## src/rtl/pipeline_hazard_controller.sv

```systemverilog
// Central hazard/sequencing controller for the 5-stage pipeline: load-use stalls,
// branch flushes, memory freezes, halt drain, and saturating stall/flush counters.
module pipeline_hazard_controller #(
  parameter int unsigned DRAIN_CYCLES = 4,
  parameter int unsigned CNT_W        = 32
) (
  input  logic             clk,
  input  logic             rst,
  input  logic [4:0]       ifid_rs1,
  input  logic [4:0]       ifid_rs2,
  input  logic             ifid_uses_rs1,
  input  logic             ifid_uses_rs2,
  input  logic [4:0]       idex_rd,
  input  logic             idex_mem_read,
  input  logic             pc_src,
  input  logic             mem_busy,
  input  logic             halt_req,
  output logic             PC_write,
  output logic             ifid_write,
  output logic             ctrl_hazard,
  output logic             flush_ifid,
  output logic             flush_idex,
  output logic             flush_exmem,
  output logic             pipe_en,
  output logic             halted,
  output logic [CNT_W-1:0] stall_count,
  output logic [CNT_W-1:0] flush_count
);

  localparam int unsigned DW = $clog2(DRAIN_CYCLES) + 1;

  typedef enum logic [1:0] {RUN, DRAIN, HALTED} state_t;

  state_t        state, state_nxt;
  logic [DW-1:0] drain_cnt, drain_nxt;
  logic          lu;
  logic          stall_inc, flush_inc;

  assign lu = idex_mem_read && (idex_rd != 5'd0) &&
              ((ifid_uses_rs1 && (ifid_rs1 == idex_rd)) ||
               (ifid_uses_rs2 && (ifid_rs2 == idex_rd)));

  always_comb begin
    state_nxt   = state;
    drain_nxt   = drain_cnt;
    stall_inc   = 1'b0;
    flush_inc   = 1'b0;
    PC_write    = 1'b0;
    ifid_write  = 1'b0;
    ctrl_hazard = 1'b0;
    flush_ifid  = 1'b0;
    flush_idex  = 1'b0;
    flush_exmem = 1'b0;
    pipe_en     = 1'b0;
    halted      = 1'b0;
    if (rst) begin
      ctrl_hazard = 1'b1;
    end else begin
      unique case (state)
        HALTED: begin
          ctrl_hazard = 1'b1;
          halted      = 1'b1;
        end
        default: begin
          if (mem_busy) begin
            stall_inc = 1'b1;
          end else if (pc_src) begin
            // A taken branch also squashes a younger halting instruction mid-drain.
            flush_ifid  = 1'b1;
            flush_idex  = 1'b1;
            flush_exmem = 1'b1;
            PC_write    = 1'b1;
            ifid_write  = 1'b1;
            pipe_en     = 1'b1;
            flush_inc   = 1'b1;
            state_nxt   = RUN;
            drain_nxt   = '0;
          end else if (state == DRAIN) begin
            ctrl_hazard = 1'b1;
            pipe_en     = 1'b1;
            if (drain_cnt == '0) state_nxt = HALTED;
            else                 drain_nxt = drain_cnt - 1'b1;
          end else if (halt_req) begin
            ctrl_hazard = 1'b1;
            pipe_en     = 1'b1;
            state_nxt   = DRAIN;
            drain_nxt   = DW'(DRAIN_CYCLES - 1);
          end else if (lu) begin
            ctrl_hazard = 1'b1;
            pipe_en     = 1'b1;
            stall_inc   = 1'b1;
          end else begin
            PC_write   = 1'b1;
            ifid_write = 1'b1;
            pipe_en    = 1'b1;
          end
        end
      endcase
    end
  end

  always_ff @(posedge clk or posedge rst) begin
    if (rst) begin
      state       <= RUN;
      drain_cnt   <= '0;
      stall_count <= '0;
      flush_count <= '0;
    end else begin
      state     <= state_nxt;
      drain_cnt <= drain_nxt;
      if (stall_inc && (stall_count != '1)) stall_count <= stall_count + 1'b1;
      if (flush_inc && (flush_count != '1)) flush_count <= flush_count + 1'b1;
    end
  end

endmodule

```

## config.mk

```make
export PLATFORM = ihp-sg13g2
export DESIGN_NAME = pipeline_hazard_controller
export DESIGN_NICKNAME = d
export VERILOG_FILES = /design/src/rtl/pipeline_hazard_controller.sv
export SDC_FILE = /design/constraint.sdc
export NUM_CORES = 1
export LEC_CHECK = 0
export BUFFER_PORTS_ARGS = -buffer_cell sg13g2_buf_2
export CORE_MARGIN = 24
export CORE_UTILIZATION = 45
export DETAILED_ROUTE_END_ITERATION = 10
export HOLD_SLACK_MARGIN = 0.15
export PLACE_DENSITY = 0.77
export REMOVE_ABC_BUFFERS = 1
export SYNTH_ARGS = -nofsm -noshare
export SYNTH_HDL_FRONTEND = slang
export SYNTH_SLANG_ARGS = --single-unit
```

## constraint.sdc

```tcl
create_clock -name clk -period 3.1 [get_ports clk]
set_input_delay 0.62 -clock clk [delete_from_list [all_inputs] [get_ports clk]]
set_output_delay 0.62 -clock clk [all_outputs]
set_load 0.02 [all_outputs]
```

After elaboration in Yosys (flattened, before gate mapping)
Cells that the tools add are included.
{"block": "word_totals", "reg_bits": 69, "output_inout_bits": 72}
{"block": "op_classes", "n_addsub": 3, "eq_ne": 8, "n_mux": 37, "n_bitwise": 3, "reduce_logical": 12}
{"op": "$add 32x1->32 const B", "count": 2}
{"op": "$ne 32x32->1 const B", "count": 2}
{"op": "$mux 1", "count": 29}
{"op": "$mux 3", "count": 4}
{"op": "$eq 5x5->1", "count": 2}
{"op": "$reduce_and 5->1", "count": 2}
{"op": "$mux 2", "count": 4}
{"op": "$logic_and 1x1->1", "count": 6}
{"op": "$reduce_bool 5->1", "count": 1}
{"op": "$logic_not 3->1", "count": 1}
{"op": "$ne 3x2->1 const B", "count": 1}
{"op": "$ne 3x3->1 const B", "count": 1}
{"op": "$not 1->1", "count": 3}
{"op": "$reduce_bool 3->1", "count": 1}
{"op": "$sub 3x1->3 const B", "count": 1}
{"op": "$eq 2x1->1 const B", "count": 1}
{"op": "$eq 2x2->1 const B", "count": 1}
{"op": "$logic_or 1x1->1", "count": 1}

Depth between registers and ports, before layout
Gate-level depths: netlist of the first run.
{"block": "depth", "depth_word": 12, "ltp_mapped": 8}

Worst setup path after synthesis of the first run
OpenSTA, ideal clock, no wires.
{"block": "synth_path", "path_kind": "input-to-output", "startpoint": "input rst", "endpoint": "output halted", "arrival_ns": 1.943, "required_ns": 2.480, "slack_ns": 0.537, "path_stages": 2, "cell_sequence": "inv_1 and2_1"}
{"block": "synth_via", "elab_chain_cells": 1}
{"item": "start: declaration", "line": "8", "rtl": "input logic rst,"}
{"item": "$mux 1", "line": "56", "rtl": "if (rst) begin"}
{"item": "end: declaration", "line": "25", "rtl": "output logic halted,"}
No other way between the ends.

Worst setup path in the final report of the first run
{"block": "layout_path", "startpoint": "input idex_rd[1]", "endpoint": "output ctrl_hazard"}
{"block": "layout_via", "elab_chain_cells": 11, "word_cells_on_any_way": 15}
{"item": "start: declaration", "line": "13", "rtl": "input logic [4:0] idex_rd,"}
{"item": "$eq 5x5->1, on equally long branches", "line": "40, 41"}
{"item": "$logic_and 1x1->1, on equally long branches", "line": "40, 41"}
{"item": "$logic_or 1x1->1", "line": "40", "rtl": "((ifid_uses_rs1 && (ifid_rs1 == idex_rd)) ||"}
{"item": "$logic_and 1x1->1 *", "line": "39", "rtl": "assign lu = idex_mem_read && (idex_rd != 5'd0) &&"}
{"item": "$mux 1 *", "line": "88", "rtl": "end else if (lu) begin"}
{"item": "$mux 1 *", "line": "83", "rtl": "end else if (halt_req) begin"}
{"item": "$mux 1 *", "line": "78", "rtl": "end else if (state == DRAIN) begin"}
{"item": "$mux 1 *", "line": "67", "rtl": "end else if (pc_src) begin"}
{"item": "$mux 1 *", "line": "65", "rtl": "if (mem_busy) begin"}
{"item": "$mux 1 *", "line": "59", "rtl": "unique case (state)"}
{"item": "$mux 1 *", "line": "56"}
{"item": "end: declaration", "line": "20", "rtl": "output logic ctrl_hazard,"}
Every way passes the cells marked *; elsewhere a longest branch is shown, timed or not.

==> results.cfg, run 1 <==
[sta]
worst_pin_slew_ns = 0.352
fmax_ghz = 0.458
min_period_ns = 2.18
tns_ns = 0
skew_ns = 0.00449
drv_fanout = 1
final_hold_viol_count = 0
finalSetupViolCount = 0
fin_ws_ns = 0.916
slew_headroom_pct = 85.9
finalMaxSlewViolations = 0
timing.hold.ws_ns = 0.290
fin_crit_sh_pct = 70.4
rsz0062_at_grt = false

[pwr]
p_leak_nw = 401
ir_drop_uv = 3020
power_frac_seq_pct = 61.1
pwr-share-comb_pct = 10.1
switching_share_pct = 19.3
p_per_area_nw_per_um2 = 295
intPower_mw = 1.81
p_sw_uw = 433
clkPwrFrac_pct = 28.8

[finish]
layout-drive-gt1-share_pct = 24.9
multiInputGateArea_um2 = 2750
ff_latch_area_um2 = 3380
layout_commonest_cell = buf_2
syn_to_final_growth_pct = 21.3
n_antenna_cell = 0
nNetsFinal = 480
n_fill_cell = 737
layout_common_cells = buf_2, dfrbpq_1, xnor2_1, nand2_1
utilization_pct = 56.9

[worst_setup_path]
reg2reg_from = state[1]
worstPathRequired_ns = 2.48
reg2reg_depth = 8
cp_max_fo = 3
startpoint_type = primary input
arrival_ns = 1.56
cp-end-kind = output port
worst-setup-path-type = in -> out
r2r_end = flush_count[24]
r2r_slack_ns = 1.34

[route]
wl_per_cell_um = 26.2
routed_wl_um = 12200
drc_errors = 0
viasPerCell = 6.01
vias = 2802
drt_pass1_iterations = 4
drt-initial-drc-count = 188
antenna_left = 0

[run]
drv_cap = 0

[die]
chipHeight_um = 166
taps = 0
die_area_um2 = 27600
core-area_um2 = 13400
initial_core_util_pct = 46.9
fp-row-count = 30
ios = 95
die_w_um = 166

[hold_path]
worstHoldStart = flush_count[24]
hold_class = reg -> reg
hold_depth = 1
holdPathEnd = flush_count[24]

[global_route]
grt_pass1_wl_um = 19200
overflow = 0
grt_usage_pct = 6.07
grt_max_degree = 17
grt_pass1_vias = 2810
grt_antenna_before_repair = 0

[logic_synthesis]
ys_seq_area_share_pct = 53.8
synth_cell_types = 29
synth-warning-count = 1
synth_area_per_cell_um2 = 18.6
ys_ff_latch = 69
syn-instance-count = 338
netlist_area_um2 = 6280

[clock_tree]
clock_latency_ns = 0.33
cts.repair.resized = 0
cts_made_buffers = 17
cts_tree = done
cts-root-buf = buf_4
clkTransAtPathRegs_ns = 0.03
clock_path_buffers = 2
postCtsSetupBuffers = 0
holdBufCountCts = 0
cts.sinks = 69
h-tree-depth = 4

[placement]
routabilityCongestion = 0.518
numPortBuffers = 94
hpwl_um = 9790
pre_cts_ws_ns = 0.932

[outcome]
status = complete, but fails checks
violations = fanout limit
[synthesized netlist by cell type (all sizes together)]
cell	number	area, µm²
dfrbpq	69	3380
xnor2	48	697
nand2	28	203
nand3	27	245
nand4	27	294
and2	19	172
xor2	15	218
nor2	12	94.3
nor3	12	123
inv	11	61.7
buf	10	85.3
and3	8	102
and4	8	116
nand2b	8	72.6
o21ai	7	63.5
mux2	6	109
a21oi	5	45.4
a21o	4	50.8
nor4	4	43.5
nor2b	3	27.2
or2	3	27.2
a22oi	2	21.7
nand3b	1	12.7
or3	1	12.7
[critical path: stages]
cell      delay, ns
buf_2          0.07
xor2_1         0.10
nor4_1         0.17
a22oi_1        0.15
nand2b_1       0.11
a21o_1         0.13
o21ai_1        0.09
buf_2          0.12
[metrics by stage]
step | total power [mW] | instance area, µm² | cells
2_1_floorplan | 1.51 | 6190 | 328
3_3_place_gp | 1.61 | 7160 | 438
3_5_place_dp | 1.61 | 7160 | 438
4_1_cts | 2.26 | 7610 | 466
5_1_grt | 2.33 | 7610 | 466
6_report | 2.24 | 7610 | 466
[layer usage]
layer / part of all wire (%) / global-route usage, % / vias to the layer above / wire length [µm]
Metal1: - / - / 1469 / -
Metal2: 59 / 16.6 / 1299 / 7200
Metal3: 39 / 8.59 / 34 / 4810
Metal4: 1.6 / 0 / 0 / 191
Metal5: 0 / 0 / - / 0
[power by group through the flow]
stage	registers, mW	logic (mW)	clock network, mW
after floorplan	1.41	0.101	0
after global placement	1.38	0.226	0
after CTS	1.37	0.229	0.663
after global routing	1.38	0.248	0.702
after detailed placement	1.38	0.229	0
final	1.37	0.227	0.647
[cells by family after synthesis]
family                 synth area share (%)
flip-flops                             53.8
AND/OR/NAND/NOR                        24.6
multiplexers                           1.73
XOR/XNOR                               14.6
AO/OA/AOI/OAI                          2.89
buffers and inverters                  2.34
[worst max-delay path by stage]
| stage | startpoint | endpoint | slack, ns | cells past startpoint |
|---|---|---|---|---|
| floorplan | rst | halted | 0.54 | 2 |
| global placement | idex_rd[0] | ctrl_hazard | 0.94 | 8 |
| detailed placement | idex_rd[1] | ctrl_hazard | 0.93 | 8 |
| CTS | idex_rd[1] | ctrl_hazard | 0.93 | 8 |
| global route | idex_rd[4] | ctrl_hazard | 0.79 | 8 |
| finish | idex_rd[1] | ctrl_hazard | 0.92 | 8 |
[layout make-up]
type                            count  share of cell area [%]
Inverter                           11                   0.810
Multi-Input combinational cell    248                    36.1
Clock inverter                     11                   0.786
Sequential cell                    69                    44.4
Clock buffer                       17                    5.15
Timing Repair Buffer              110                    12.7
[state kept, by name, summed over array words and instances (netlist names)]
name         count
stall_count     32
state            2
flush_count     32
drain_cnt        3
Note: power is estimated with default switching activity, not from simulation.
==> inputs of run 2 (changes only) <==
- clock period: 3.1 -> 2.25 ns (I/O delays scaled with it)
==> run 2 against run 1 <==
  * The run still ends with fanout limit unresolved
  * Clock power grew 37%
  * Flip-flop and latch count is the same
  * Final area about the same
  * Sequential power increased by 38%
  * Routed wire length up 1.1%
  * Total power increased by 38%
  * Combinational power up 38%
  * Sequential share of layout area about the same
  * Non-clock buffer count grew 1
  * Cell count is 0.21% higher
  * Critical endpoint unchanged
==> results.cfg, run 2 (synthesized netlist as in run 1, its figures left out) <==
[outcome]
status = complete, but fails checks
violations = fanout limit

[route]
wl_per_cell_um = 26.4
vias = 2770
viasPerCell = 5.93
drc_errors = 0
drt_pass1_iterations = 4
routed_wl_um = 12300
drt-initial-drc-count = 205
antenna_left = 0

[die]
core-area_um2 = 13400
die_w_um = 166
die_area_um2 = 27600
ios = 95
taps = 0
initial_core_util_pct = 46.9
fp-row-count = 30
chipHeight_um = 166

[placement]
placed_area_um2 = 7170
routabilityCongestion = 0.516
pre_cts_ws_ns = 0.322
numPortBuffers = 94
hpwl_um = 10000

[sta]
fmax_ghz = 0.537
min_period_ns = 1.86
finalSetupViolCount = 0
drv_fanout = 1
worst_pin_slew_ns = 0.383
fin_ws_ns = 0.388
tns_ns = 0
slew_headroom_pct = 84.7
finalMaxSlewViolations = 0
fin_crit_sh_pct = 82.7
skew_ns = 0.00342
final_hold_viol_count = 0
rsz0062_at_grt = false

[pwr]
clkPwrFrac_pct = 28.7
power_frac_seq_pct = 61.1
switching_share_pct = 19.3
ir_drop_uv = 7290
intPower_mw = 2.49
pwr-share-comb_pct = 10.2
p_sw_uw = 596
p_per_area_nw_per_um2 = 406
p_leak_nw = 406

[finish]
n_antenna_cell = 0
post-route-cell-area_um2 = 7620
multiInputGateArea_um2 = 2750
ff_latch_area_um2 = 3380
layout_common_cells = buf_2, dfrbpq_1, xnor2_1, nand2_1
reg.largest.list = flush_count: 32 flops, stall_count: 32 flops, drain_cnt: 3 flops
syn_to_final_growth_pct = 21.4
layout-drive-gt1-share_pct = 24.8
nNetsFinal = 481
n_fill_cell = 716
layout_commonest_cell = buf_2

[worst_setup_path]
reg2reg_from = state[1]
r2r_end = flush_count[20]
cp-end-kind = output port
worstPathRequired_ns = 1.80
arrival_ns = 1.41
startpoint_type = primary input
r2r_slack_ns = 0.55
cp_max_fo = 3
worst-setup-path-type = in -> out
reg2reg_depth = 8

[global_route]
grt_use_metal4_pct = 0.0160
grt_pass1_wl_um = 19700
metal3_usage_pct = 8.73
overflow = 0
grt_antenna_before_repair = 0
grt_max_degree = 17
grt_usage_pct = 6.24
use_metal2_pct = 17.2
gr-max-usage-layer = Metal2
grt_pass1_vias = 2846

[hold_path]
holdPathEnd = flush_count[24]
worstHoldStart = flush_count[24]
hold_depth = 1
hold_class = reg -> reg

[run]
drv_cap = 0

[clock_tree]
h-tree-depth = 4
cts.sinks = 69
cts_made_buffers = 17
holdBufCountCts = 0
cts.repair.resized = 0
clkTransAtPathRegs_ns = 0.03
clock_path_buffers = 2
postCtsSetupBuffers = 0
cts-root-buf = buf_4
clock_latency_ns = 0.33
cts_tree = done
-- run 2: changes by cell type in the layout (fill, tap and decap cells not counted), sizes merged --
cell,delta
buf,+1
-- run 2: critical path: stages --
cell and delay (ns):
buf_2 0.07, xor2_1 0.11, nor4_1 0.18, a22oi_1 0.15, nand2b_1 0.11, a21o_1 0.13, o21ai_1 0.08, buf_2 0.12
-- run 2: how the worst max path moves through the flow --
stage / start / end / slack, ns / cells past startpoint
final: idex_rd[1] / ctrl_hazard / 0.39 / 8
after detailed placement: rst / flush_count[20] / 0.32 / 8
after global placement: idex_rd[0] / stall_count[3] / 0.41 / 8
after floorplan: rst / halted / 0.03 / 2
after global routing: idex_rd[0] / ctrl_hazard / 0.25 / 8
after CTS: idex_rd[1] / ctrl_hazard / 0.41 / 8
-- run 2: per-layer routing --
layer	wire length [µm]	vias up
Metal5	0	-
Metal3	4830	39
Metal4	201	0
Metal2	7300	1251
Metal1	-	1480
-- run 2: final cells by class --
| type | instances | share of cell area [%] |
|---|---|---|
| clock inverters | 11 | 0.786 |
| clock buffers | 17 | 5.14 |
| multi-input cells | 248 | 36.1 |
| inverters | 11 | 0.810 |
| repair buffers | 111 | 12.8 |
| flip-flops and latches | 69 | 44.4 |
-- run 2: power groups by stage --
stage	Sequential (mW)	Combinational, mW	Clock [mW]
CTS	1.89	0.320	0.904
global placement	1.90	0.310	0
finish	1.89	0.314	0.887
global route	1.91	0.345	0.966
detailed placement	1.91	0.319	0
floorplan	1.94	0.139	0
-- run 2: through the flow --
step	hold WS [ns]	std cells	utilization, %	power [mW]
after floorplan	0.277	328	-	2.08
after global placement	0.279	439	53.5	2.21
after detailed placement	0.286	439	53.5	2.23
after CTS	0.295	467	56.9	3.11
after global routing	0.305	467	56.9	3.22
final	0.291	467	56.9	3.09
==> inputs of run 3 (changes only) <==
- ABC_AREA: unset -> 1
- PLACE_DENSITY: 0.77 -> 0.76
- clock period: 2.25 -> 1.9 ns (I/O delays scaled with it)
==> run 3 against run 2 <==
  * The run ends with fanout limit, setup timing unresolved
  * Die area increased by 6.0%
  * Clock skew is 0.0049 ns higher
  * Worst hold slack worse by 0.011 ns
  * Non-clock buffer count grew 240
  * Critical path depth increased by 17
  * Critical path type is now reg -> reg
  * Largest cell class unchanged
  * Largest power group unchanged
==> results.cfg, run 3 <==
[finish]
layout-drive-gt1-share_pct = 26.9
n_antenna_cell = 0
syn_to_final_growth_pct = 52.7
nNetsFinal = 811
layout_common_cells = buf_1, buf_2, dfrbpq_1, inv_1, xnor2_1
stdcell_count = 797
layout_commonest_cell = buf_1
reg.largest.list = flush_count: 32 flops, stall_count: 32 flops, drain_cnt: 3 flops
utilization_pct = 72.2
post-route-cell-area_um2 = 10400

[logic_synthesis]
synthTopCellsByArea = dfrbpq_1, xnor2_1, nand2_1
synth-xor-area-share_pct = 12.2
ys_ff_latch = 69
yosysMostFrequentCell = dfrbpq_1
synth-simple-area-share_pct = 23.2
synth-warning-count = 1
synth_top_area_cell = dfrbpq_1
yosysTopAreaCellShare_pct = 49.7
synth-compound-area-share_pct = 7.06
synth_cell_types = 26
synth_mux_area_share_pct = 0
ys_seq_area_share_pct = 49.7
synth_area_per_cell_um2 = 15.8
netlist_area_um2 = 6810
synth_ff_type = dfrbpq_1
synth_common_cells = dfrbpq_1, inv_1, nand2_1, xnor2_1, nor2_1
syn-instance-count = 431
synth_comb_area_leader = simple AND/OR/NAND/NOR gates

[worst_setup_path]
reg2reg_depth = 25
startpoint_type = register
arrival_ns = 2.81
cp-end-kind = register
worst-setup-path-type = reg -> reg
worstPathRequired_ns = 2.10
cp_max_fo = 7

[sta]
rsz0062_at_grt = true
slew_headroom_pct = 90.8
final_hold_viol_count = 0
drv_fanout = 1
fin_ws_ns = -0.708
min_period_ns = 2.61
finalMaxSlewViolations = 0
fmax_ghz = 0.383
worst_pin_slew_ns = 0.231
skew_ns = 0.00827
fin_crit_sh_pct = 137
finalSetupViolCount = 64

[clock_tree]
holdBufCountCts = 0
clkTransAtPathRegs_ns = 0.04
cts-root-buf = buf_4
clock_latency_ns = 0.34
cts_tree = done
clock_path_buffers = 2
h-tree-depth = 4
cts.sinks = 69
cts_made_buffers = 17

[global_route]
grt_antenna_before_repair = 0
grt_max_degree = 17
overflow = 0
grt_pass1_vias = 4466
grt_usage_pct = 9.79
grt_pass1_wl_um = 32000

[route]
drt-initial-drc-count = 291
vias = 4463
drc_errors = 0
wl_per_cell_um = 26.3
drt_pass1_iterations = 4
routed_wl_um = 20900
dr_wl_metal4_um = 2440
metal3_length_um = 7300
antenna_left = 0
viasPerCell = 5.60
drt-metal2-wl_um = 11200

[placement]
placed_area_um2 = 8200
routabilityCongestion = 0.501
hpwl_um = 11200
numPortBuffers = 94
dpl.cell_count = 597
pre_cts_ws_ns = -0.433

[die]
die_w_um = 171
chipHeight_um = 171
fp-row-count = 31
core-area_um2 = 14400
die_area_um2 = 29200
taps = 0
ios = 95
initial_core_util_pct = 47.3

[hold_path]
hold_class = reg -> reg
hold_depth = 1

[pwr]
ir_drop_uv = 7750
p_per_area_nw_per_um2 = 407
p_leak_nw = 334

[run]
drv_cap = 0

[outcome]
status = complete, but fails checks
violations = fanout limit, setup timing
[run 3: worst max-delay path, cell delays in order (launching register included)]
cell and delay [ns]:
dfrbpq_2 0.20, nand2_2 0.07, nor2_2 0.10, nand2_2 0.08, nor2b_2 0.06, nand2_2 0.09, nor2_2 0.09, nand2_2 0.09
nor2_2 0.08, buf_1 0.09, nand2_2 0.06, nor2_2 0.08, nand2_2 0.07, nor3_2 0.11, nand2_2 0.09, nor2_2 0.09
nand2_2 0.07, nor3_2 0.13, nand4_1 0.13, nor3_2 0.10, nand3_1 0.13, nand2_2 0.10, buf_8 0.12, buf_16 0.08
nand2_1 0.07, o21ai_1 0.07
[run 3: path summary, 6_finish.rpt]
path                                startpoint        endpoint  slack (ns)
max in group asynchronous                  rst  stall_count[3]        0.84
worst min register to register    drain_cnt[2]    drain_cnt[2]        0.28
min in group asynchronous                  rst        state[1]        0.37
worst max-delay path            stall_count[1]  stall_count[8]       -0.71
worst min-delay path              drain_cnt[2]    drain_cnt[2]        0.28
worst max register to register  stall_count[1]  stall_count[8]       -0.71
[run 3: where the power goes]
part           internal [mW]  switching (mW)  total, mW
Combinational          0.448           0.510      0.959
Clock                  0.652           0.452       1.10
Sequential              2.11          0.0554       2.16
Total                   3.21            1.02       4.23
[run 3: cell type report]
cell class,count,area [µm²]
multi-input cells,293,3100
flip-flops and latches,69,3380
fillers,621,4000
clock buffers,17,392
clock inverters,11,59.9
inverters,56,307
repair buffers,351,3150
[run 3: timing repair]
item	in CTS	in global routing
setup endpoints to repair	64	67
gates cloned	0	0
gates resized for setup	54	28
pin swaps	16	26
setup buffers	183	17
[run 3: routing by layer]
metal | vias to the layer above | part of all wire (%) | GRT usage [%]
Metal1 | 2158 | - | -
Metal2 | 2008 | 54 | 26.7
Metal3 | 297 | 35 | 11.8
Metal4 | 0 | 12 | 2.65
Metal5 | - | 0 | 0
[run 3: cell families (layout without fill, tap and decap cells)]
group / after synthesis / count (layout)
AOI/OAI and AO/OA: 51 / 51
xor gates and xnor gates: 57 / 57
buffers and inverters: 69 / 435
DFF: 69 / 69
and+or+nand+nor: 185 / 185
[run 3: through the flow]
step                total power [mW]  setup TNS, ns  hold WS (ns)
floorplan                       2.51         -34.59         0.257
detailed placement              2.83         -20.77         0.272
CTS                             4.08         -16.10         0.282
global route                    4.39         -41.16         0.271
finish                          4.23         -29.01         0.280
global placement                2.80         -17.20         0.267
